===== src/rtl/cpu_pkg.sv =====
// Shared definitions for the data-memory access path.
// State encoding and default wait-state latencies.
package cpu_pkg;

    typedef enum logic [1:0] {
        IDLE    = 2'd0,
        RD_WAIT = 2'd1,
        WR_WAIT = 2'd2,
        DONE    = 2'd3
    } state_t;

    localparam int DEF_ADDR_W = 32;
    localparam int DEF_DATA_W = 32;
    localparam int DEF_RD_LAT = 2;
    localparam int DEF_WR_LAT = 1;
    localparam int CNT_W      = 3;

    // Counter preload for a latency of lat cycles (counts lat-1 .. 0).
    function automatic logic [CNT_W-1:0] lat_preload(input int lat);
        return CNT_W'(lat - 1);
    endfunction

endpackage


===== src/rtl/wait_counter.sv =====
// Loadable 3-bit down-counter with zero flag.
// Shared by the read and write wait phases.
module wait_counter
    import cpu_pkg::*;
(
    input  logic             clk_in,
    input  logic             rst,
    input  logic             load,
    input  logic             dec,
    input  logic [CNT_W-1:0] load_val,
    output logic             zero
);

    logic [CNT_W-1:0] cnt;

    always_ff @(posedge clk_in or posedge rst) begin
        if (rst) begin
            cnt <= '0;
        end else if (load) begin
            cnt <= load_val;
        end else if (dec && cnt != '0) begin
            cnt <= cnt - 1'b1;
        end
    end

    assign zero = (cnt == '0);

endmodule


===== src/rtl/mem_wait_ctrl.sv =====
// Data-memory access sequencer: fixed wait-state RAM transactions
// with a clock-enable style pipeline stall.
module mem_wait_ctrl
    import cpu_pkg::*;
#(
    parameter int ADDR_W = DEF_ADDR_W,
    parameter int DATA_W = DEF_DATA_W,
    parameter int RD_LAT = DEF_RD_LAT,
    parameter int WR_LAT = DEF_WR_LAT
) (
    input  logic              clk_in,
    input  logic              rst,
    input  logic              memtoreg,
    input  logic              memwrite,
    input  logic [ADDR_W-1:0] addr,
    input  logic [DATA_W-1:0] wdata,
    output logic              stall,
    output logic [DATA_W-1:0] rdata_out,
    output logic              rdata_valid,
    output logic              conflict,
    output logic [ADDR_W-1:0] mem_addr,
    output logic [DATA_W-1:0] mem_wdata,
    output logic              mem_re,
    output logic              mem_we,
    input  logic [DATA_W-1:0] mem_rdata
);

    state_t           state;
    state_t           state_nx;
    logic             cnt_load;
    logic             cnt_dec;
    logic [CNT_W-1:0] cnt_val;
    logic             cnt_zero;

    wait_counter u_cnt (
        .clk_in   (clk_in),
        .rst      (rst),
        .load     (cnt_load),
        .dec      (cnt_dec),
        .load_val (cnt_val),
        .zero     (cnt_zero)
    );

    always_ff @(posedge clk_in or posedge rst) begin
        if (rst) state <= IDLE;
        else     state <= state_nx;
    end

    always_comb begin
        state_nx = state;
        unique case (state)
            IDLE: begin
                if (memtoreg)      state_nx = RD_WAIT;
                else if (memwrite) state_nx = WR_WAIT;
            end
            RD_WAIT: if (cnt_zero) state_nx = DONE;
            WR_WAIT: if (cnt_zero) state_nx = DONE;
            DONE:    state_nx = IDLE;
        endcase
    end

    // Stall is gated by reset so an aborted request cannot hold the pipe.
    always_comb begin
        stall    = 1'b0;
        cnt_load = 1'b0;
        cnt_dec  = 1'b0;
        cnt_val  = '0;
        unique case (state)
            IDLE: begin
                stall    = memtoreg | memwrite;
                cnt_load = memtoreg | memwrite;
                cnt_val  = memtoreg ? lat_preload(RD_LAT)
                                    : lat_preload(WR_LAT);
            end
            RD_WAIT, WR_WAIT: begin
                stall   = 1'b1;
                cnt_dec = 1'b1;
            end
            DONE: stall = 1'b0;
        endcase
        stall = stall & ~rst;
    end

    always_ff @(posedge clk_in or posedge rst) begin
        if (rst) begin
            rdata_out   <= '0;
            rdata_valid <= 1'b0;
            conflict    <= 1'b0;
            mem_addr    <= '0;
            mem_wdata   <= '0;
            mem_re      <= 1'b0;
            mem_we      <= 1'b0;
        end else begin
            rdata_valid <= 1'b0;
            conflict    <= 1'b0;
            unique case (state)
                IDLE: begin
                    if (memtoreg) begin
                        mem_addr <= addr;
                        mem_re   <= 1'b1;
                        conflict <= memwrite;
                    end else if (memwrite) begin
                        mem_addr  <= addr;
                        mem_wdata <= wdata;
                        mem_we    <= 1'b1;
                    end
                end
                RD_WAIT: begin
                    if (cnt_zero) begin
                        rdata_out   <= mem_rdata;
                        rdata_valid <= 1'b1;
                        mem_re      <= 1'b0;
                    end
                end
                WR_WAIT: if (cnt_zero) mem_we <= 1'b0;
                DONE: ;
            endcase
        end
    end

endmodule

===== config.mk =====
export PLATFORM = asap7
export DESIGN_NAME = mem_wait_ctrl
export DESIGN_NICKNAME = d
export VERILOG_FILES = /design/src/rtl/cpu_pkg.sv /design/src/rtl/wait_counter.sv /design/src/rtl/mem_wait_ctrl.sv
export SDC_FILE = /design/constraint.sdc
export NUM_CORES = 1
export LEC_CHECK = 0
export BUFFER_PORTS_ARGS = -buffer_cell BUFx2_ASAP7_75t_R
export CAP_MARGIN = 25
export CORE_MARGIN = 1
export CORE_UTILIZATION = 46
export CORNER = BC
export CTS_CLUSTER_DIAMETER = 40
export DETAILED_ROUTE_END_ITERATION = 16
export GPL_ROUTABILITY_DRIVEN = 0
export PLACE_DENSITY = 0.89
export SETUP_SLACK_MARGIN = 40.0
export SLEW_MARGIN = 30
export SYNTH_ARGS = -nofsm -noshare
export SYNTH_HDL_FRONTEND = slang
export SYNTH_SLANG_ARGS = --single-unit

===== constraint.sdc =====
# times in ps, capacitances in fF
create_clock -name clk_in -period 280 [get_ports clk_in]
set_clock_uncertainty 20 [all_clocks]
set_input_delay 0 -clock clk_in [delete_from_list [all_inputs] [get_ports clk_in]]
set_output_delay 0 -clock clk_in [all_outputs]
set_load 5 [all_outputs]

==> out/summary.txt, run 1 <==
Sw Pwr = 1520 µW
fin crit period = 237 ps
Final Slew Violations = 0
area post-placement = 88.8 µm²
Hold Crit Class = primary input to flop
leading cell type in the layout, fill and taps excluded = BUFx2
RSZ-0062 raised after global routing = false
maximum VDD drop = 8.11 mV
clock network fraction of design power = 8.1%
syn_area_per_cell = 0.149 µm²
Cells after Synth = 467
Seq/Total Area, Yosys = 57.3%
sw frac = 41.0%
Least-Margin Pin Slew = 112 ps
Worst-Skew Late Latency = 51 ps
Yosys top cell area share = 57.3%
Die Wd = 14.3 µm
routed len/inst = 1.89 µm
Reg area = 39.8 µm²
Pleak = 0.0601 µW
TritonCTS clock tree = done
Site Rows = 45
1st-pass router iterations = 4
crit path max fanout = 33
crit path DAT = 255 ps
Crit-path slowest cell = DFFASRHQNx1
Cell Chain, Critical Path = AND4x1 -> BUFx3 -> AO21x1 -> OA21x2 -> BUFx2
Peak Freq = 4220 MHz
fin nets = 1239
Antenna Nets Post-Route = 0
Yosys reg bits = 105
Die Footprint = 204 µm²
worst hold slack = -32.4 ps
M4 WL = 300 µm
pwr dens = 31300 mW/mm²
max_slew headroom = 64.9%
Critical Path Sink Type = flop
Hold Fails Final Rpt = 42
routed wl M3 = 1250 µm
WL final = 2330 µm
max cap viols = 0
Logic pwr share = 62.1%
Core Area = 149 µm²
Fill cells = 539
largest stage delay on the critical path = 68 ps
Die Y = 14.3 µm
PortBufs = 200
crit start category = flop
Clock Path Buffers = 2
status = finished with violations
GRT Overall Usage = 10.9%
CTS sink count = 105
Buf+Inv Stages, Crit Path = 2
Syn. warnings = 1
vias in the first global route = 5986
Antenna Cells = 0
synth top area cells = DFFASRHQNx1 (57%), OA21x2 (14%), INVx1 (6.8%), OR4x1 (4.9%), AO21x1 (4.4%)
WL M2 = 654 µm
area grow syn2layout = 70.1%
Root Buffer Master = BUFx4
Int Power = 2180 µW
Clock transition at path regs = 24 ps
PnR worst setup slack = 43.1 ps
Crit path required time = 299 ps
Top delay family on crit path = flip-flops
CTS buffer count = 9
I/O Pins = 201
DRC violations left = 0
Worst Path Class, Setup = flop to flop
hpwl dp = 1110 µm
footprint of the multi-input gates = 21.7 µm²
initial DRC count = 196
total gr overflow = 0
Synth area leader = DFFASRHQNx1
synthesized area = 69.4 µm²
H-tree depth = 3
failing checks = negative hold slack
DR vias/cell = 6.04
Reg power frac = 29.8%
first-pass GRT wire length = 2910 µm
final setup violation count = 0
share of cells above drive strength 1 = 65.1%
via total after detailed routing = 7456
Final Instance Area = 118 µm²
Initial Utilization = 46.6%
final setup TNS = 0 ps
most frequent cells in the layout = BUFx2 (581), INVx1 (107), DFFASRHQNx1 (105), TIEHIx1 (105), OA21x2 (98)
period utilisation layout = 84.6%
distinct cell type count after synthesis = 26
pin count of the biggest net entering global routing = 45
Placement Setup Slack = 64.8 ps
-- power by group through the flow --
stage / Combinational [µW] / Sequential (µW) / Clock [µW]
after floorplan: 1560 / 1090 / 0
after global placement: 1880 / 1110 / 0
after detailed placement: 1890 / 1120 / 0
after CTS: 2080 / 1090 / 296
after global routing: 2370 / 1110 / 314
final: 2300 / 1100 / 300
-- layout make-up --
cell class	instances	area share (%)
tie cells	105	3.89
flip-flops and latches	105	33.7
well taps	90	2.22
multi-input cells	220	18.4
repair buffers	589	36.5
inverters	109	4.06
clock inverters	6	0.444
clock buffers	10	0.839
-- cell families after synthesis --
family,Yosys count,share of synthesized area (%)
other cells,1,0.0630
compound gates,141,20.3
simple gates,78,10.8
flops,105,57.3
buf+inv,141,11.3
xor+xnor,1,0.231
-- cells in the mapped netlist --
master and number:
OR4x1 33, TIEHIx1 1, OA21x2 98, NAND2x1 1
AOI21x1 2, OR2x2 32, AO21x1 35, BUFx2 18
OA211x2 2, NAND2x2 2, INVx2 1, XOR2x2 1
AND2x2 2, AO32x1 1, AND3x1 3, AO221x1 1
AOI211x1 1, BUFx6f 9, AND3x2 1, AND4x1 2
BUFx4f 1, INVx1 108, OAI21x1 1, DFFASRHQNx1 105
OR3x1 2, BUFx3 4
-- worst register-to-register path, stage by stage (launching register included) --
cell,delay (ps)
DFFASRHQNx1,68
AND4x1,38
BUFx3,35
AO21x1,34
OA21x2,16
BUFx2,14
-- per-stage QoR --
step	power (µW)	utilization [%]	instances
after floorplan	2650	-	571
after global placement	2990	59.6	837
after detailed placement	3010	59.6	837
after CTS	3470	69.2	1027
after global routing	3790	79.3	1234
final	3700	79.3	1234
-- timing repair --
item,in CTS,in global routing
hold endpoints to repair,165,100
gates resized for setup,0,0
setup buffers,1,0
endpoints found under the setup margin,1,0
hold buffers,173,207
-- layer usage --
layer  track usage, %  vias to the layer above
M2               23.1                     3843
M6                  0                        0
M3               21.9                      748
M4               4.36                      138
M5               4.17                        2
M1                  -                     2725
M7                  0                        -
-- flip-flops by register name, indices dropped and copies added, names as in the netlist --
name         count
mem_we           1
rdata_out       32
conflict         1
mem_wdata       32
u_cnt.cnt        3
state            2
rdata_valid      1
mem_re           1
mem_addr        32
-- final timing paths --
kind | startpoint | to | slack (ps) | depth (start not counted)
setup / recovery | state[1] | rdata_out[19] | 43 | 5
hold / removal | addr[20] | mem_addr[20] | -32 | 4
setup reg to reg | state[1] | rdata_out[19] | 43 | 5
hold reg to reg | u_cnt.cnt[2] | u_cnt.cnt[2] | 24 | 1
max in group asynchronous | rst | mem_wdata[19] | 196 | 7
min in group asynchronous | rst | rdata_out[26] | 9 | 7
Note: power is estimated with default switching activity, not from simulation.
==> run 2: changes to the inputs <==
--- a/config.mk
+++ b/config.mk
@@ -8,12 +8,12 @@
 export BUFFER_PORTS_ARGS = -buffer_cell BUFx2_ASAP7_75t_R
 export CAP_MARGIN = 25
 export CORE_MARGIN = 1
-export CORE_UTILIZATION = 46
+export CORE_UTILIZATION = 51
 export CORNER = BC
 export CTS_CLUSTER_DIAMETER = 40
 export DETAILED_ROUTE_END_ITERATION = 16
 export GPL_ROUTABILITY_DRIVEN = 0
-export PLACE_DENSITY = 0.89
+export PLACE_DENSITY = 0.93
 export SETUP_SLACK_MARGIN = 40.0
 export SLEW_MARGIN = 30
 export SYNTH_ARGS = -nofsm -noshare
==> constraint.sdc (replaced) <==
# times in ps, capacitances in fF
create_clock -name clk_in -period 240 [get_ports clk_in]
set_clock_uncertainty 20 [all_clocks]
set_input_delay 0 -clock clk_in [delete_from_list [all_inputs] [get_ports clk_in]]
set_output_delay 0 -clock clk_in [all_outputs]
set_load 5 [all_outputs]
==> run 2 against run 1 <==
The run still ends with negative hold slack unresolved. Routed wire length up 26%. Design area up 2.6%. Core utilization rose by 13 points. Worst setup slack worse by 4.4 ps. First-iteration DRC count decreased by 4.6%. Register-to-register slack got worse by 4 ps. Maximum frequency up 18%. Sequential power rose by 17%. Power rose by 17%. Via count rose by 9.5%. Clock power up 36%. Critical endpoint is now rdata_out[22]. Largest power group unchanged.
==> out/summary.txt, run 2 (synthesis results as in run 1) <==
PortBufs = 200 (unchanged)
Initial Utilization = 52.7% (+6.1 points)
DR vias/cell = 6.56 (+8.6%)
crit path DAT = 220 ps (-36 ps)
max_slew headroom = 29.5% (-35 points)
RSZ-0062 raised after global routing = true
Core Area = 132 µm² (-12%)
Crit path required time = 258 ps (-40 ps)
worst hold slack = -37.3 ps (-4.85 ps)
max cap viols = 0 (unchanged)
final setup violation count = 0 (unchanged)
Clock Path Buffers = 2 (unchanged)
Buf+Inv Stages, Crit Path = 2 (unchanged)
period utilisation layout = 83.9% (-0.73 points)
crit start category = flop
sw frac = 42.7% (+1.7 points)
WL final = 2930 µm (+26%)
largest registers = mem_addr: 32 flops, mem_wdata: 32 flops, rdata_out: 32 flops
final setup TNS = 0 ps (unchanged)
Pleak = 0.0605 µW (+0.67%)
Worst-Skew Late Latency = 51 ps (about the same)
Critical Path Sink Type = flop
Top delay family on crit path = flip-flops
pwr dens = 35700 mW/mm² (+14%)
Hold Crit Class = primary input to flop
clock network fraction of design power = 9.4% (+1.3 points)
maximum VDD drop = 13.5 mV (+66%)
routed len/inst = 2.35 µm (+25%)
largest stage delay on the critical path = 47 ps (-21 ps)
Cell Chain, Critical Path = BUFx3 -> AND4x2 -> BUFx12f -> AO21x1 -> OA21x2
Peak Freq = 4970 MHz (+18%)
Total Power = 4330 µW (+17%)
status = finished with violations
pin count of the biggest net entering global routing = 106 (+140%)
area grow syn2layout = 74.6%
first-pass GRT wire length = 3080 µm (+5.8%)
Site Rows = 42 (-6.7%)
most frequent cells in the layout = BUFx2 (580), INVx1 (106), DFFASRHQNx1 (105), TIEHIx1 (105), OA21x2 (98)
initial DRC count = 187 (-4.6%)
vias in the first global route = 6325 (+5.7%)
Worst Path Class, Setup = flop to flop
Crit-path slowest cell = DFFASRHQNx1
via total after detailed routing = 8161 (+9.5%)
DRC violations left = 0 (unchanged)
leading cell type in the layout, fill and taps excluded = BUFx2
Antenna Cells = 0 (unchanged)
CTS buffer count = 9 (unchanged)
Placed Cells = 832 (-0.60%)
CTS sink count = 105 (unchanged)
share of cells above drive strength 1 = 65.8% (+0.65 points)
Antenna Nets Post-Route = 0 (unchanged)
Root Buffer Master = BUFx4
fin crit period = 201 ps (-35.6 ps)
Logic pwr share = 60.7% (-1.4 points)
TritonCTS clock tree = done
Sw Pwr = 1850 µW (+22%)
crit path max fanout = 32 (-3.0%)
Fill cells = 352 (-35%)
Hold Fails Final Rpt = 53 (+26%)
total gr overflow = 0 (unchanged)
Die Footprint = 187 µm² (-8.5%)
Clock transition at path regs = 31 ps (+7 ps)
I/O Pins = 201 (unchanged)
Reg power frac = 29.9% (about the same)
Final Slew Violations = 0 (unchanged)
Int Power = 2480 µW (+14%)
1st-pass router iterations = 4 (unchanged)
Least-Margin Pin Slew = 226 ps (+114 ps)
Die Wd = 13.7 µm (-4.3%)
H-tree depth = 3 (unchanged)
GRT Overall Usage = 13.2% (+2.3 points)
hpwl dp = 1150 µm (+3.4%)
fin nets = 1255 (+1.3%)
Die Y = 13.7 µm (-4.3%)
Layout Cells excl Fill = 1244 (+0.81%)
failing checks = negative hold slack
==> run 2: cell count changes in the layout (fill, tap and decap cells not counted), sizes merged <==
cell,previous run,this run
AND3,4,5
BUF,599,613
NAND2,3,4
OA211,2,3
CKINVDC,0,3
INV,115,111
==> run 2: power groups by stage <==
stage               combinational [µW]  sequential, µW  clock (µW)
finish                            2630            1290         408
global placement                  2200            1290           0
floorplan                         1820            1270           0
CTS                               2340            1260         393
detailed placement                2230            1300           0
global route                      2680            1300         422
==> run 2: what timing repair did <==
item                                    4_1_cts  5_1_grt
endpoints found under the hold margin       209      205
hold buffers                                172      209
gates resized for setup                       5       17
endpoints found under the setup margin       98       98
cloned                                        0        4
setup buffers                                 4        7
pin swaps                                     0        6
==> run 2: cell type report <==
type / count / area (µm²) / area share (%)
tap: 84 / 2.45 / 2.02
multi-input combinational: 223 / 22.3 / 18.4
clock inverter: 5 / 1.14 / 0.938
clock buffer: 11 / 1.33 / 1.09
timing repair buffer: 602 / 44.8 / 37.0
tie: 105 / 4.59 / 3.79
inverter: 109 / 4.81 / 3.97
sequential: 105 / 39.8 / 32.8
==> run 2: path summary, 6_finish.rpt <==
check / startpoint / end / slack [ps] / cells after the start
hold reg to reg: mem_we / mem_we / 22 / 1
setup / recovery: state[1] / rdata_out[22] / 39 / 5
max in group asynchronous: rst / mem_wdata[13] / 62 / 9
setup reg to reg: state[1] / rdata_out[22] / 39 / 5
hold / removal: mem_rdata[15] / rdata_out[15] / -37 / 4
min in group asynchronous: rst / mem_addr[2] / 11 / 8
==> run 2: worst min-delay path, cell delays in order <==
cell	delay [ps]
BUFx2	11
BUFx2	12
BUFx2	13
OA21x2	17
==> run 2: metrics by stage <==
stage               instance area [µm²]  setup slack, ps  utilization (%)  hold slack [ps]
floorplan                          74.0             40.3                -            -21.2
global placement                   88.8             29.9             67.4            -3.63
detailed placement                 88.8             25.5             67.4            -3.50
CTS                                 104             36.5             79.2            -41.9
global route                        121             36.4             92.1            -37.7
finish                              121             38.7             92.1            -37.3
==> run 2: layer usage <==
metal  global-route usage, %  routed length [µm]
M2                      24.6                 694
M3                      28.7                1530
M4                      5.03                 417
M5                      6.78                 273
M6                         0                   3
M7                         0                   3
==> run 3: changes to the inputs <==
==> constraint.sdc (replaced) <==
# times in ps, capacitances in fF
create_clock -name clk_in -period 195 [get_ports clk_in]
set_clock_uncertainty 20 [all_clocks]
set_input_delay 0 -clock clk_in [delete_from_list [all_inputs] [get_ports clk_in]]
set_output_delay 0 -clock clk_in [all_outputs]
set_load 5 [all_outputs]
==> run 3 against run 2 <==
The run ends with negative hold slack, negative setup slack unresolved. Core utilization up 2.5 points. Combinational power rose by 34%. Clock-buffer cell count up 1. Worst setup slack lost 60 ps. Power rose by 29%. First-iteration DRC count rose by 26%. Global-route usage is 0.39 points higher. Sequential power rose by 24%. Worst hold slack improved by 5.3 ps. Non-clock buffer count rose by 28. Largest cell class unchanged.
==> out/summary.txt, run 3 (synthesis results as in run 1) <==
maximum VDD drop = 18.0 mV (+34%)
DRC violations left = 0 (unchanged)
critical hold path startpoint = addr[12]
Setup crit start = state[1]
first-pass GRT wire length = 3190 µm (+3.4%)
Crit path required time = 175 ps (-83 ps)
WL final = 3220 µm (+10%)
Core Area = 132 µm² (unchanged)
I/O Pins = 201 (unchanged)
Clock transition at path regs = 22 ps (-9 ps)
Final Slew Violations = 0 (unchanged)
vias in the first global route = 6575 (+4.0%)
area grow syn2layout = 79.3%
1st-pass router iterations = 4 (unchanged)
hpwl dp = 1180 µm (+3.4%)
Least-Margin Pin Slew = 176 ps (-50.2 ps)
crit start category = flop
Peak Freq = 4620 MHz
Fill cells = 274 (-22%)
share of cells above drive strength 1 = 66.8% (+1.0 points)
pin count of the biggest net entering global routing = 106 (unchanged)
fin crit period = 216 ps
Site Rows = 42 (unchanged)
status = finished with violations
Antenna Nets Post-Route = 0 (unchanged)
Reg2Reg Setup Slack = -20 ps (-59 ps)
Die Y = 13.7 µm (unchanged)
final setup violation count = 95 (+95)
PortBufs = 200 (unchanged)
fin nets = 1283 (+2.2%)
crit path DAT = 196 ps (-23 ps)
worst hold slack = -32.0 ps (+5.25 ps)
failing checks = negative hold slack, negative setup slack
routing usage on M4 = 4.83% (-0.20 points)
Pleak = 0.0651 µW (+7.7%)
Hold Crit Class = primary input to flop
GRT M2 Usage = 25.9% (+1.3 points)
leading cell type in the layout, fill and taps excluded = BUFx2
initial DRC count = 235 (+26%)
most frequent cells in the layout = BUFx2 (586), DFFASRHQNx1 (105), TIEHIx1 (105)
Die Footprint = 187 µm² (unchanged)
max cap viols = 0 (unchanged)
GRT Overall Usage = 13.6% (+0.39 points)
Root Buffer Master = BUFx4
largest registers = mem_addr: 32 flops, mem_wdata: 32 flops, rdata_out: 32 flops
Antenna Cells = 0 (unchanged)
Worst Path Class, Setup = flop to primary output
Clock Path Buffers = 2 (unchanged)
via total after detailed routing = 8703 (+6.6%)
max_slew headroom = 45.1% (+16 points)
Die Wd = 13.7 µm (unchanged)
DR vias/cell = 6.85 (+4.5%)
pwr dens = 45000 mW/mm² (+26%)
H-tree depth = 3 (unchanged)
TritonCTS clock tree = done
period utilisation layout = 111%
FF-to-FF Start = state[1]
Critical Path Sink Type = primary output
Initial Utilization = 52.7% (unchanged)
crit path max fanout = 2 (-94%)
CTS sink count = 105 (unchanged)
total gr overflow = 0 (unchanged)
M3 Use GR = 30.5% (+1.8 points)
PnR worst setup slack = -21.3 ps (-60.1 ps)
Hold Fails Final Rpt = 38 (-28%)
RSZ-0062 raised after global routing = true
Placement Setup Slack = 13.7 ps (-11.8 ps)
routed len/inst = 2.54 µm (+7.9%)
Worst-Skew Late Latency = 51 ps (about the same)
Most Crowded Layer GR = M3
CTS buffer count = 9 (unchanged)
==> run 3: area by class of cell <==
type | count | area [µm²] | area share [%]
Clock inverter | 2 | 0.146 | 0.117
Timing Repair Buffer | 630 | 48.7 | 39.1
Multi-Input combinational cell | 223 | 22.4 | 18.0
Sequential cell | 105 | 39.8 | 32.0
Tie cell | 105 | 4.59 | 3.69
Clock buffer | 12 | 1.50 | 1.21
Tap cell | 84 | 2.45 | 1.97
Inverter | 109 | 4.93 | 3.96
==> run 3: where the power goes <==
part	leakage, µW	switching [µW]	internal (µW)	total, µW
Sequential	0.0128	172	1430	1600
Clock	0.00132	277	197	474
Combinational	0.0510	1900	1630	3520
Total	0.0651	2350	3250	5600
==> run 3: through the flow <==
step | std cells | area [µm²] | TNS, ps | power (µW) | util (%)
floorplan | 571 | 74.9 | 0 | 3850 | -
global placement | 840 | 90.0 | 0 | 4360 | 68.3
detailed placement | 840 | 90.0 | 0 | 4410 | 68.3
CTS | 1047 | 107 | -83.6 | 5160 | 81.6
global route | 1270 | 124 | -774 | 5670 | 94.6
finish | 1270 | 124 | -790 | 5600 | 94.6
==> run 3: timing repair <==
item	CTS	global route
pin swaps	46	26
hold buffers	175	212
endpoints found under the hold margin	209	204
resized for setup	46	13
setup buffers	10	5
cloned	8	6
endpoints found under the setup margin	105	106
==> run 3: critical path: stages, from the launching register on <==
cell and delay, ps:
DFFASRHQNx1 52, BUFx6f 18, INVx3 5, OR4x1 24, OA211x2 30, BUFx6f 15
==> run 3: path summary, 6_finish.rpt <==
path / to / cells after the start
hold reg to reg: mem_we / 1
max in group asynchronous: rdata_out[5] / 8
hold / removal: mem_addr[12] / 4
setup reg to reg: mem_addr[16] / 7
setup / recovery: stall / 5
min in group asynchronous: rdata_out[14] / 7
==> run 3: layer usage <==
layer / vias to the layer above / routed length, µm
M7: - / 4
M6: 2 / 0
M5: 2 / 324
M4: 268 / 507
M3: 1224 / 1650
M2: 4390 / 736
M1: 2817 / -
